### config.mk
export PLATFORM = asap7
export DESIGN_NAME = mealy_seq_detect
export DESIGN_NICKNAME = d
export VERILOG_FILES = /design/src/rtl/mealy_seq_detect.sv
export SDC_FILE = /design/constraint.sdc
export NUM_CORES = 1
export LEC_CHECK = 0
export CORE_UTILIZATION = 39
export CORNER = TC
export DETAILED_ROUTE_END_ITERATION = 8
export DONT_BUFFER_PORTS = 1
export PLACE_DENSITY = 0.55
export SLEW_MARGIN = 0
export SYNTH_ARGS = -nofsm -noshare
export SYNTH_HDL_FRONTEND = slang
export SYNTH_SLANG_ARGS = --single-unit
### constraint.sdc
# times in ps, capacitances in fF
create_clock -name clk -period 320 [get_ports clk]
set_clock_uncertainty 10 [all_clocks]
set_input_delay 64 -clock clk [delete_from_list [all_inputs] [get_ports clk]]
set_output_delay 64 -clock clk [all_outputs]
set_load 0.5 [all_outputs]
### src/rtl/mealy_seq_detect.sv
// Run-time programmable serial pattern detector with a registered match pulse
// and a saturating match counter. Overlapping and non-overlapping modes are supported.
module mealy_seq_detect #(
  parameter int               PAT_W       = 8,
  parameter int               CNT_W       = 8,
  parameter logic [PAT_W-1:0] DEF_PATTERN = 'b101,
  parameter int               DEF_LEN     = 3,
  parameter bit               DEF_OVERLAP = 1'b0,
  localparam int              LEN_W       = $clog2(PAT_W + 1)
) (
  input  logic             clk,
  input  logic             R,
  input  logic             en,
  input  logic             in,
  input  logic             cfg_load,
  input  logic [PAT_W-1:0] cfg_pattern,
  input  logic [LEN_W-1:0] cfg_len,
  input  logic             cfg_overlap,
  input  logic             clr_count,
  output logic             out,
  output logic [CNT_W-1:0] match_count,
  output logic [LEN_W-1:0] fill
);

  typedef enum logic [1:0] {EMPTY, FILLING, ARMED} det_state_t;

  // Lengths outside 1..PAT_W are pulled back into range rather than rejected.
  function automatic logic [LEN_W-1:0] clamp_len(input int l);
    if (l < 1)          return LEN_W'(1);
    else if (l > PAT_W) return LEN_W'(PAT_W);
    else                return LEN_W'(l);
  endfunction

  localparam logic [LEN_W-1:0] RST_LEN = clamp_len(DEF_LEN);

  logic [PAT_W-1:0] pat, pat_n;
  logic [LEN_W-1:0] len, len_n;
  logic             ovl, ovl_n;
  logic [PAT_W-1:0] hist, hist_n;
  logic [LEN_W-1:0] fill_n;
  logic             out_n;
  logic [CNT_W-1:0] cnt_n;

  det_state_t       state;
  logic [PAT_W-1:0] hist_shift;
  logic [PAT_W-1:0] mask;
  logic [LEN_W-1:0] fill_inc;
  logic             hit;

  always_ff @(posedge clk or posedge R) begin
    if (R) begin
      pat         <= DEF_PATTERN;
      len         <= RST_LEN;
      ovl         <= DEF_OVERLAP;
      hist        <= '0;
      fill        <= '0;
      out         <= 1'b0;
      match_count <= '0;
    end else begin
      pat         <= pat_n;
      len         <= len_n;
      ovl         <= ovl_n;
      hist        <= hist_n;
      fill        <= fill_n;
      out         <= out_n;
      match_count <= cnt_n;
    end
  end

  // The fill counter doubles as the detector state; a hit is only possible
  // once the incoming bit brings the history up to a full pattern length.
  always_comb begin
    pat_n      = pat;
    len_n      = len;
    ovl_n      = ovl;
    hist_n     = hist;
    fill_n     = fill;
    out_n      = 1'b0;
    cnt_n      = match_count;
    hist_shift = {hist[PAT_W-2:0], in};
    mask       = ~({PAT_W{1'b1}} << len);

    if (fill == '0)       state = EMPTY;
    else if (fill == len) state = ARMED;
    else                  state = FILLING;

    fill_inc = (state == ARMED) ? len : fill + 1'b1;
    hit      = (fill_inc == len) && (((hist_shift ^ pat) & mask) == '0);

    if (cfg_load) begin
      pat_n  = cfg_pattern;
      len_n  = clamp_len(int'(cfg_len));
      ovl_n  = cfg_overlap;
      hist_n = '0;
      fill_n = '0;
    end else if (en) begin
      hist_n = hist_shift;
      if (hit) begin
        out_n  = 1'b1;
        cnt_n  = (match_count == {CNT_W{1'b1}}) ? match_count : match_count + 1'b1;
        fill_n = ovl ? len : '0;
      end else begin
        fill_n = fill_inc;
      end
    end

    if (clr_count) cnt_n = '0;
  end

endmodule

==> results of run 1 <==
-- per-layer routing --
metal	up-vias	routed length [um]
M1	815	-
M2	1186	225
M3	96	275
M4	22	49
M5	0	29
M6	0	0
M7	-	0
-- where the power goes --
part	internal, mW	switching [mW]	leakage, nW	total [mW]
registers	0.0919	0.00741	5.30	0.0993
clock network	0.0294	0.0377	0.648	0.0671
logic	0.0424	0.0366	20.6	0.0790
total	0.164	0.0818	26.6	0.245
-- worst max-delay path, delay by kind of cell (launching register included) --
kind            cells  cell delay, ps
compound gates      3             102
xor+xnor            1              28
buf+inv             1              25
flops               1              71
simple gates        2              70
-- state kept, by name, summed over array words and instances, names as in the netlist --
signal,count
fill,4
hist,7
len,4
match_count,8
out,1
ovl,1
pat,8
-- metrics by stage --
stage | TNS [ps] | power, mW | hold WS, ps | cell area [um^2]
4_1_cts | -3.67 | 0.247 | 2.75 | 36.1
2_1_floorplan | 0 | 0.163 | 48.6 | 31.0
3_5_place_dp | -12.4 | 0.179 | 49.3 | 35.0
6_report | -29.1 | 0.245 | 4.04 | 36.4
5_1_grt | -92.5 | 0.255 | 0.197 | 36.4
3_3_place_gp | -8.20 | 0.179 | 49.4 | 35.0
-- cell usage after synthesis (all sizes together) --
cell       number
AND2            6
AND3            6
AND4            3
AND5            3
AO21            5
AO22            3
AO221           3
AO32            3
AOI21           1
BUF             8
DFFASRHQN      33
INV            30
NAND2          25
NAND3           1
NOR2            7
OA21           16
OA211          12
OA22            1
OA33            2
OAI21           3
OR2             3
OR3            12
OR4             4
OR5             1
TIEHI           1
XNOR2          10
XOR2            6
-- layout make-up --
cell class	instances	area (um^2)	share of cell area
flip-flops and latches	33	12.5	0.344
multi-input cells	137	15.4	0.422
repair buffers	37	3.34	0.0917
well taps	62	1.81	0.0497
tie cells	33	1.44	0.0397
inverters	30	1.31	0.0361
clock buffers	7	0.612	0.0168
-- logic make-up after synthesis --
group,after synthesis
AND/OR/NAND/NOR,71
flip-flops,33
buffers and inverters,38
AO/OA/AOI/OAI,49
XOR/XNOR,16
other,1
-- what timing repair did --
item,4_1_cts,5_1_grt
setup endpoints to repair,3,10
hold buffers,1,0
pin swaps,1,8
setup buffers,4,0
endpoints found under the hold margin,1,0
gates resized for setup,1,1
gates cloned,0,1
-- worst max-delay path by stage --
| stage | cells past startpoint | to | slack, ps | from |
|---|---|---|---|---|
| 6_report | 7 | fill[1] | -5 | pat[3] |
| 5_1_grt | 7 | fill[0] | -11 | pat[3] |
| 4_1_cts | 7 | match_count[6] | -2 | len[3] |
| 3_5_place_dp | 7 | match_count[3] | -6 | len[3] |
| 3_3_place_gp | 7 | match_count[3] | -5 | len[3] |
| 2_1_floorplan | 7 | match_count[3] | 3 | len[1] |
==> run_results.csv, run 1 <==
group,metric,value,unit
outcome,status,"finished, violations left",
outcome,failed_checks,"negative setup slack",
critical_path,critPathMaxFanout,7,
global_routing,grt_max_degree,29,
timing,finalCriticalPeriod,325,ps
global_routing,gr-usage-m4,0.0202,
critical_path,crit_top_cell,"AO221x2",
drt,vias_per_cell,6.25,
critical_path,cp_cell_sequence,"XNOR2x1, OA211x2, AO221x2, AND5x2, NAND2x1, BUFx3, AO221x2",
cells_and_area,diodes,0,
yosys,synth_top_area_cell,"DFFASRHQNx1",
cts,cts_tree,"done",
drt,drc,0,
place,portBuffers,0,
place,place_ws,-6.46,ps
critical_path,worst_setup_path_end_kind,"register",
cells_and_area,final_cells,339,
cells_and_area,final_common_cell,"BUFx3",
cts,clkSlewWorstSetupHoldPaths,29,ps
timing,hold_viol,0,
cts,cts.sinks,33,
timing,setup_viol,10,
global_routing,m3_usage,0.127,
power,ir_drop,1.39,mV
timing,fmax,3080,MHz
cts,h-tree-depth,2,
min_path,min_to,"len[2]",
place,dp.cells,326,
yosys,syn_inst,208,
power,leakage,26.6,nW
critical_path,cpMaxStageDelayCell,"DFFASRHQNx1",
critical_path,start_kind,"register",
yosys,yosysSeqAreaShare,0.423,
yosys,synthAdderAreaFrac,0,
global_routing,grt_pass1_vias,1974,
floorplan,coreArea,72.3,um^2
cts,cts_root_buf,"BUFx2",
cells_and_area,final_cell_mix,"BUFx3 (34), DFFASRHQNx1 (33), TIEHIx1 (33)",
global_routing,gr-max-usage-layer,"M2",
timing,setup_ws,-4.59,ps
cells_and_area,area.growth.synth_to_final,23.0,%
cts,cts_made_buffers,5,
yosys,synth_comb_area_leader,"simple AND/OR/NAND/NOR gates",
yosys,synthSimpleGateAreaFrac,0.231,
yosys,synth-seq-cells,33,
drt,dr_total_vias,2119,
yosys,ys_types,38,
min_path,min_from,"cfg_len[2]",
power,powerDensity,6740,nW/um^2
yosys,yosys-top-cells-area,"DFFASRHQNx1 (42%), NAND2x1 (7.1%), OA21x2 (5.5%), XNOR2x2 (4.9%), OA211x2 (4.7%)",
yosys,netlist_area,29.6,um^2
critical_path,r2r-end,"fill[1]",
place,gp_congestion,0.576,
critical_path,worst_r2r_startpoint,"pat[3]",
timing,rsz0062_at_grt,"yes",
global_routing,grt_use_total,0.0649,
timing,finalCritPeriodShare,1.01,
floorplan,start_util,0.409,
drt,detail-route-antenna-nets,0,
floorplan,placementRows,31,
timing,slew_headroom,0.597,
yosys,synthXorXnorAreaFrac,0.0877,
yosys,yosysTopAreaCellShare,0.423,
global_routing,grt.m2_usage,0.146,
critical_path,reg2reg_depth,7,
min_path,min_path_cells,1,
yosys,syn_area_per_cell,0.142,um^2
cts,clkLatencyLatePin,50,ps
floorplan,die_y,10.7,um
place,hpwl,455,um
drt,drt_iter0_drc,36,
floorplan,die-width,10.7,um
floorplan,die_area,115,um^2
yosys,synth_compound_area_frac,0.190,
timing,worst_slew_pin_slew,129,ps
global_routing,grt_pass1_wl,930,um
yosys,yosys_warnings,1,
critical_path,worstSetupPathType,"reg -> reg",
drt,wl_per_cell,1.71,um
global_routing,overflow,0,
drt,dr.pass1.iters,3,
critical_path,crit_required,343,ps
cells_and_area,final_util,0.503,
critical_path,arrival,347,ps
cells_and_area,layout.nets,296,
cells_and_area,drive_gt1_frac,0.394,
floorplan,io-pin-count,32,
min_path,hold_class,"in -> reg",
flow_run,maxCapViolCount,0,
drt,drt_wl_total,580,um
timing,slew_violations,0,
critical_path,max_stage_delay,71,ps
cts,cts.path.max_buffers,2,
cells_and_area,n_fill_cell,393,
critical_path,r2r_setup_slack,-5,ps
(Power assumes the default switching activity.)
==> inputs of run 2 (changes only) <==
--- a/config.mk
+++ b/config.mk
@@ -7,6 +7,7 @@
 export LEC_CHECK = 0
 export CORE_UTILIZATION = 39
 export CORNER = TC
+export CTS_BUF_LIST = BUFx4_ASAP7_75t_R
 export DETAILED_ROUTE_END_ITERATION = 8
 export DONT_BUFFER_PORTS = 1
 export PLACE_DENSITY = 0.55
==> run 2 against run 1 <==
The run still ends with negative setup slack unresolved. Via count up 0.80%. Combinational power about the same. Non-clock buffer count up 2. Total power up 2.8%. Sequential power up 0.4%. Sequential share of layout area down 0.21 points. Design area up 0.60%. Fmax up 0.29%. Sequential cell count unchanged. Largest cell class unchanged. Highest routed layer unchanged.
==> run_results.csv, run 2 (synthesized netlist as in run 1, its figures left out) <==
group,metric,value,unit
drt,wl_per_cell,1.71,um
cells_and_area,area.growth.synth_to_final,23.8,%
critical_path,worst_setup_path_end_kind,"register",
cells_and_area,final_util,0.506,
place,place_ws,-6.46,ps
cells_and_area,layout.nets,298,
timing,fmax,3090,MHz
floorplan,die_y,10.7,um
cts,cts.path.max_buffers,2,
cts,h-tree-depth,2,
critical_path,arrival,351,ps
critical_path,crit_top_cell,"OA21x2",
floorplan,start_util,0.409,
critical_path,cp_cell_sequence,"XOR2x1, XOR2x2, OA21x2, AO21x2, AND2x4, AND5x2, OA21x2",
drt,vias_per_cell,6.26,
critical_path,worstSetupPathType,"reg -> reg",
timing,rsz0062_at_grt,"yes",
cells_and_area,diodes,0,
critical_path,crit_buf_inv,0,
cts,cts_made_buffers,5,
critical_path,critPathMaxFanout,7,
drt,dr.pass1.iters,3,
floorplan,die_area,115,um^2
drt,dr_total_vias,2136,
timing,slew_violations,0,
global_routing,grt_use_total,0.0649,
critical_path,crit_required,347,ps
critical_path,worstSetupEndpoint,"match_count[3]",
timing,setup_viol,8,
critical_path,start_kind,"register",
critical_path,r2r-end,"match_count[3]",
critical_path,cpMaxStageDelayCell,"DFFASRHQNx1",
place,hpwl,455,um
global_routing,grt_pass1_wl,930,um
critical_path,cp_top_family,"flip-flops",
flow_run,maxCapViolCount,0,
drt,drc,0,
cells_and_area,final_common_cell,"BUFx3",
floorplan,io-pin-count,32,
floorplan,die-width,10.7,um
timing,hold_viol,0,
timing,setup_ws,-3.66,ps
cells_and_area,drive_gt1_frac,0.398,
place,dp.cells,326,
timing,setup_tns,-16.1,ps
timing,worst_slew_pin_slew,129,ps
drt,wl_m2,225,um
cts,cts.sinks,33,
cells_and_area,top_regs,"match_count: 8 flops, pat: 8 flops, hist: 7 flops",
drt,drt_wl_total,582,um
timing,fin_hold_ws,2.08,ps
min_path,hold_class,"in -> reg",
cells_and_area,design_area,36.6,um^2
drt,detail-route-antenna-nets,0,
global_routing,grt_pass1_vias,1977,
power,powerDensity,6890,nW/um^2
cells_and_area,final_cell_mix,"BUFx3 (35), DFFASRHQNx1 (33), TIEHIx1 (33)",
floorplan,placementRows,31,
place,portBuffers,0,
drt,routed-wl-m3,278,um
timing,finalCritPeriodShare,1.01,
place,place_area,35.0,um^2
cts,cts_root_buf,"BUFx4",
critical_path,startpoint,"len[3]",
timing,finalCriticalPeriod,324,ps
critical_path,crit_cells,7,
cells_and_area,final_cells,341,
floorplan,coreArea,72.3,um^2
cts,cts_tree,"done",
critical_path,r2r_setup_slack,-4,ps
outcome,status,"finished, violations left",
cts,clkSlewWorstSetupHoldPaths,20,ps
critical_path,worst_r2r_startpoint,"len[3]",
drt,maxUsedRoutingLayer,"M5",
place,gp_congestion,0.576,
cts,clkLatencyLatePin,54,ps
critical_path,reg2reg_depth,7,
timing,slew_headroom,0.598,
drt,drt_iter0_drc,23,
power,ir_drop,1.57,mV
critical_path,max_stage_delay,80,ps
power,leakage,27.0,nW
outcome,failed_checks,"negative setup slack",
drt,wl_m4,49,um
global_routing,overflow,0,
global_routing,grt_max_degree,29,
power,total_power,252,uW
==> run 2: changes by cell type in the layout (fill, tap and decap cells not counted) <==
| cell | previous run | this run |
|---|---|---|
| BUFx8 | 1 | 0 |
| INVx2 | 0 | 1 |
| BUFx4 | 0 | 6 |
| BUFx2 | 7 | 2 |
| BUFx3 | 34 | 35 |
==> run 2: final cells by class <==
type                            instances  area, um^2
Sequential cell                        33        12.5
Clock buffer                            6       0.612
Clock inverter                          1      0.0583
Tap cell                               62        1.81
Fill cell                             394        35.7
Multi-Input combinational cell        137        15.4
Tie cell                               33        1.44
Inverter                               30        1.31
Timing Repair Buffer                   39        3.50
==> run 2: how the worst min path moves through the flow <==
stage	start	slack (ps)	cells past startpoint	end
after floorplan	clr_count	49	1	match_count[1]
after global placement	clr_count	49	1	match_count[1]
after detailed placement	clr_count	49	1	match_count[1]
after CTS	cfg_len[1]	1	1	len[1]
after global routing	cfg_len[2]	0.4	1	len[2]
final	cfg_len[2]	2	1	len[2]
==> run 2: per-layer routing <==
layer	up-vias	track usage
M3	95	0.127
M5	0	0.0236
M7	-	0
M4	24	0.0202
M1	819	-
M6	0	0
M2	1198	0.146
==> run 2: report_power, final <==
group	total [mW]	leakage [nW]	internal [mW]	switching, mW
clock network	0.0733	0.767	0.0345	0.0387
registers	0.0997	5.30	0.0922	0.00742
logic	0.0793	20.9	0.0426	0.0367
total	0.252	27.0	0.169	0.0828
==> run 2: repair_timing <==
action / in CTS / in global routing
gates resized for setup: 1 / 1
hold endpoints to repair: 1 / 1
pin swaps: 1 / 8
setup endpoints to repair: 3 / 9
hold buffers: 1 / 1
setup buffers: 4 / 1
cloned: 0 / 1
==> inputs of run 3 (changes only) <==
--- a/config.mk
+++ b/config.mk
@@ -5,12 +5,13 @@
 export SDC_FILE = /design/constraint.sdc
 export NUM_CORES = 1
 export LEC_CHECK = 0
+export ABC_AREA = 1
 export CORE_UTILIZATION = 39
 export CORNER = TC
 export CTS_BUF_LIST = BUFx4_ASAP7_75t_R
 export DETAILED_ROUTE_END_ITERATION = 8
 export DONT_BUFFER_PORTS = 1
-export PLACE_DENSITY = 0.55
+export PLACE_DENSITY = 0.64
 export SLEW_MARGIN = 0
 export SYNTH_ARGS = -nofsm -noshare
 export SYNTH_HDL_FRONTEND = slang
==> run 3 against run 2 <==
The run still ends with negative setup slack unresolved. Count of clock-buffer cells in the layout shrank 1. Register-to-register slack is essentially flat. Global-route usage shrank 0.41 points. Worst hold slack gained 0.85 ps. Final cell count grew 23%. Worst setup slack lost 0.078 ps. Utilization grew 0.61 points. Critical path type unchanged. Critical endpoint is now match_count[1]. Largest power group is now combinational cells. Highest routed layer unchanged.
==> run_results.csv, run 3 <==
group,metric,value,unit
timing,rsz0062_at_grt,"yes",
cts,clkLatencyLatePin,57,ps
drt,drc,0,
cts,cts.sinks,33,
drt,dr_total_vias,2437,
timing,finalCriticalPeriod,324,ps
cells_and_area,diodes,0,
critical_path,critPathMaxFanout,6,
timing,setup_tns,-6.64,ps
cells_and_area,drive_gt1_frac,0.338,
drt,detail-route-antenna-nets,0,
cts,cts_made_buffers,5,
yosys,yosys_warnings,1,
critical_path,cpMaxStageDelayCell,"DFFASRHQNx1",
floorplan,die_y,11.5,um
cts,cts.path.max_buffers,2,
critical_path,crit_required,351,ps
yosys,syn_area_per_cell,0.133,um^2
power,leakage,33.6,nW
critical_path,max_stage_delay,66,ps
drt,vias_per_cell,5.80,
cells_and_area,final_cell_mix,"NOR2x1 (46), BUFx3 (38), INVx1 (35)",
place,gp_congestion,0.532,
floorplan,start_util,0.405,
floorplan,io-pin-count,32,
cells_and_area,final_common_cell,"NOR2x1",
drt,drt_iter0_drc,15,
drt,drt_wl_total,661,um
cts,clkSlewWorstSetupHoldPaths,25,ps
cells_and_area,layout.nets,370,
global_routing,grt_pass1_vias,2202,
place,portBuffers,0,
cts,cts_tree,"done",
global_routing,overflow,0,
yosys,netlist_area,34.9,um^2
outcome,status,"finished, violations left",
yosys,synth_most_common_cell,"NOR2x1",
timing,slew_headroom,0.628,
global_routing,grt_use_total,0.0608,
power,switchingPower,122,uW
floorplan,coreArea,86.3,um^2
power,ir_drop,2.66,mV
critical_path,cp_cell_sequence,"BUFx6f, XNOR2x2, OAI21x1, NOR2x1, NAND2x1, OAI21x1, NAND3x2, OAI21x1, BUFx3, AOI21x1",
critical_path,crit_top_cell,"OAI21x1",
yosys,ys_types,28,
place,place_ws,-0.544,ps
yosys,yosysTopAreaCellShare,0.358,
power,combPwrFrac,0.416,
cts,h-tree-depth,2,
floorplan,placementRows,34,
timing,hold_viol,0,
cells_and_area,area.growth.synth_to_final,26.6,%
power,p_int,189,uW
critical_path,r2r_setup_slack,-4,ps
critical_path,worstSetupPathType,"reg -> reg",
critical_path,cp_top_family,"compound AO/OA/AOI/OAI gates",
power,seqPwrFrac,0.322,
flow_run,maxCapViolCount,0,
critical_path,start_kind,"register",
floorplan,die_area,131,um^2
power,switching_share,0.393,
critical_path,arrival,355,ps
min_path,hold_class,"in -> async",
yosys,yosys-top-cells-area,"DFFASRHQNx1 (36%), NOR2x1 (12%), OAI21x1 (6.7%), XOR2x2 (5.1%), NAND2x1 (5.0%)",
timing,setup_ws,-3.74,ps
power,powerDensity,7040,nW/um^2
yosys,async_flop_share,1.00,
yosys,synth_commonest_cells,"NOR2x1 (47), INVx1 (37), DFFASRHQNx1 (33)",
global_routing,grt_max_degree,21,
global_routing,grt_pass1_wl,1.05,mm
timing,setup_viol,4,
cells_and_area,n_fill_cell,449,
yosys,syn_inst,262,
drt,dr.pass1.iters,3,
yosys,yosysSeqAreaShare,0.358,
critical_path,crit_buf_inv,2,
timing,fmax,3090,MHz
outcome,failed_checks,"negative setup slack",
drt,wl_per_cell,1.57,um
timing,worst_slew_pin_slew,119,ps
timing,finalCritPeriodShare,1.01,
cells_and_area,top_regs,"match_count: 8 flops, pat: 8 flops, hist: 7 flops",
yosys,ys.flop_type,"DFFASRHQNx1",
power,p_clk_frac,0.262,
yosys,synth_top_area_cell,"DFFASRHQNx1",
critical_path,worst_setup_path_end_kind,"register",
yosys,synth-seq-cells,33,
cts,cts_root_buf,"BUFx4",
timing,slew_violations,0,
place,hpwl,483,um
floorplan,die-width,11.5,um
[run 3: cell count changes in the layout (fill, tap and decap cells not counted), sizes merged, moves of 8 or more]
cell and delta:
OR3 -11, OA21 -8, AOI21 +12, OAI21 +17, NOR2 +40, INV +13, BUF +23, AO21 +9
OA211 -12
[run 3: kinds of logic (layout without fill, tap and decap cells)]
family / count (synthesis) / in the layout / share of synthesized area
flip-flops: 33 / 33 / 0.358
buffers and inverters: 54 / 112 / 0.0985
AND/OR/NAND/NOR: 90 / 90 / 0.250
XOR/XNOR: 15 / 15 / 0.0689
AO/OA/AOI/OAI: 69 / 69 / 0.223
other: 1 / 33 / 0.00125
[run 3: power by group through the flow]
| stage | registers (mW) | logic (mW) | clock network [mW] |
|---|---|---|---|
| finish | 0.100 | 0.129 | 0.0815 |
| global route | 0.101 | 0.136 | 0.0861 |
| CTS | 0.101 | 0.113 | 0.0827 |
| detailed placement | 0.103 | 0.109 | 0 |
| global placement | 0.103 | 0.109 | 0 |
| floorplan | 0.101 | 0.0997 | 0 |
[run 3: final timing paths]
| kind | end | cells past startpoint | from |
|---|---|---|---|
| worst max-delay path | match_count[1] | 10 | fill[1] |
| worst min register to register | hist[1] | 2 | hist[0] |
| max in group asynchronous | fill[2] | 2 | R |
| min in group clk | pat[7] | 1 | cfg_load |
| worst max register to register | match_count[1] | 10 | fill[1] |
| worst min-delay path | hist[1] | 1 | R |
[run 3: final cells by class]
cell class                      instances  area, um^2  area share
Multi-Input combinational cell        174        19.6       0.443
Clock inverter                          3       0.262     0.00594
Tie cell                               33        1.44      0.0327
Timing Repair Buffer                   63        5.92       0.134
Inverter                               41        2.00      0.0452
Clock buffer                            5       0.510      0.0115
Tap cell                               68        1.98      0.0449
Sequential cell                        33        12.5       0.283
[run 3: routing by layer]
layer,part of all wire,up-vias,global-route usage,wire [um]
M3,0.50,92,0.119,333
M2,0.39,1355,0.139,259
M7,0,-,0,0
M4,0.070,21,0.0201,46
M1,-,969,-,-
M5,0.033,0,0.0202,22
M6,0,0,0,0
[run 3: what timing repair did]
action	in CTS	in global routing
setup buffers	0	19
pin swaps	2	26
setup endpoints to repair	3	10
endpoints found under the hold margin	13	4
hold buffers	14	2
resized for setup	1	13
gates cloned	0	1
[run 3: through the flow]
step / hold WS (ps) / cells / instance area [um^2] / util / power [mW]
finish: 2.93 / 420 / 44.2 / 0.512 / 0.311
global placement: 52.3 / 376 / 39.6 / 0.459 / 0.212
detailed placement: 53.4 / 376 / 39.6 / 0.459 / 0.213
floorplan: 60.7 / 294 / 36.4 / - / 0.201
CTS: 0.452 / 398 / 41.4 / 0.480 / 0.296
global route: 1.27 / 420 / 44.2 / 0.512 / 0.323
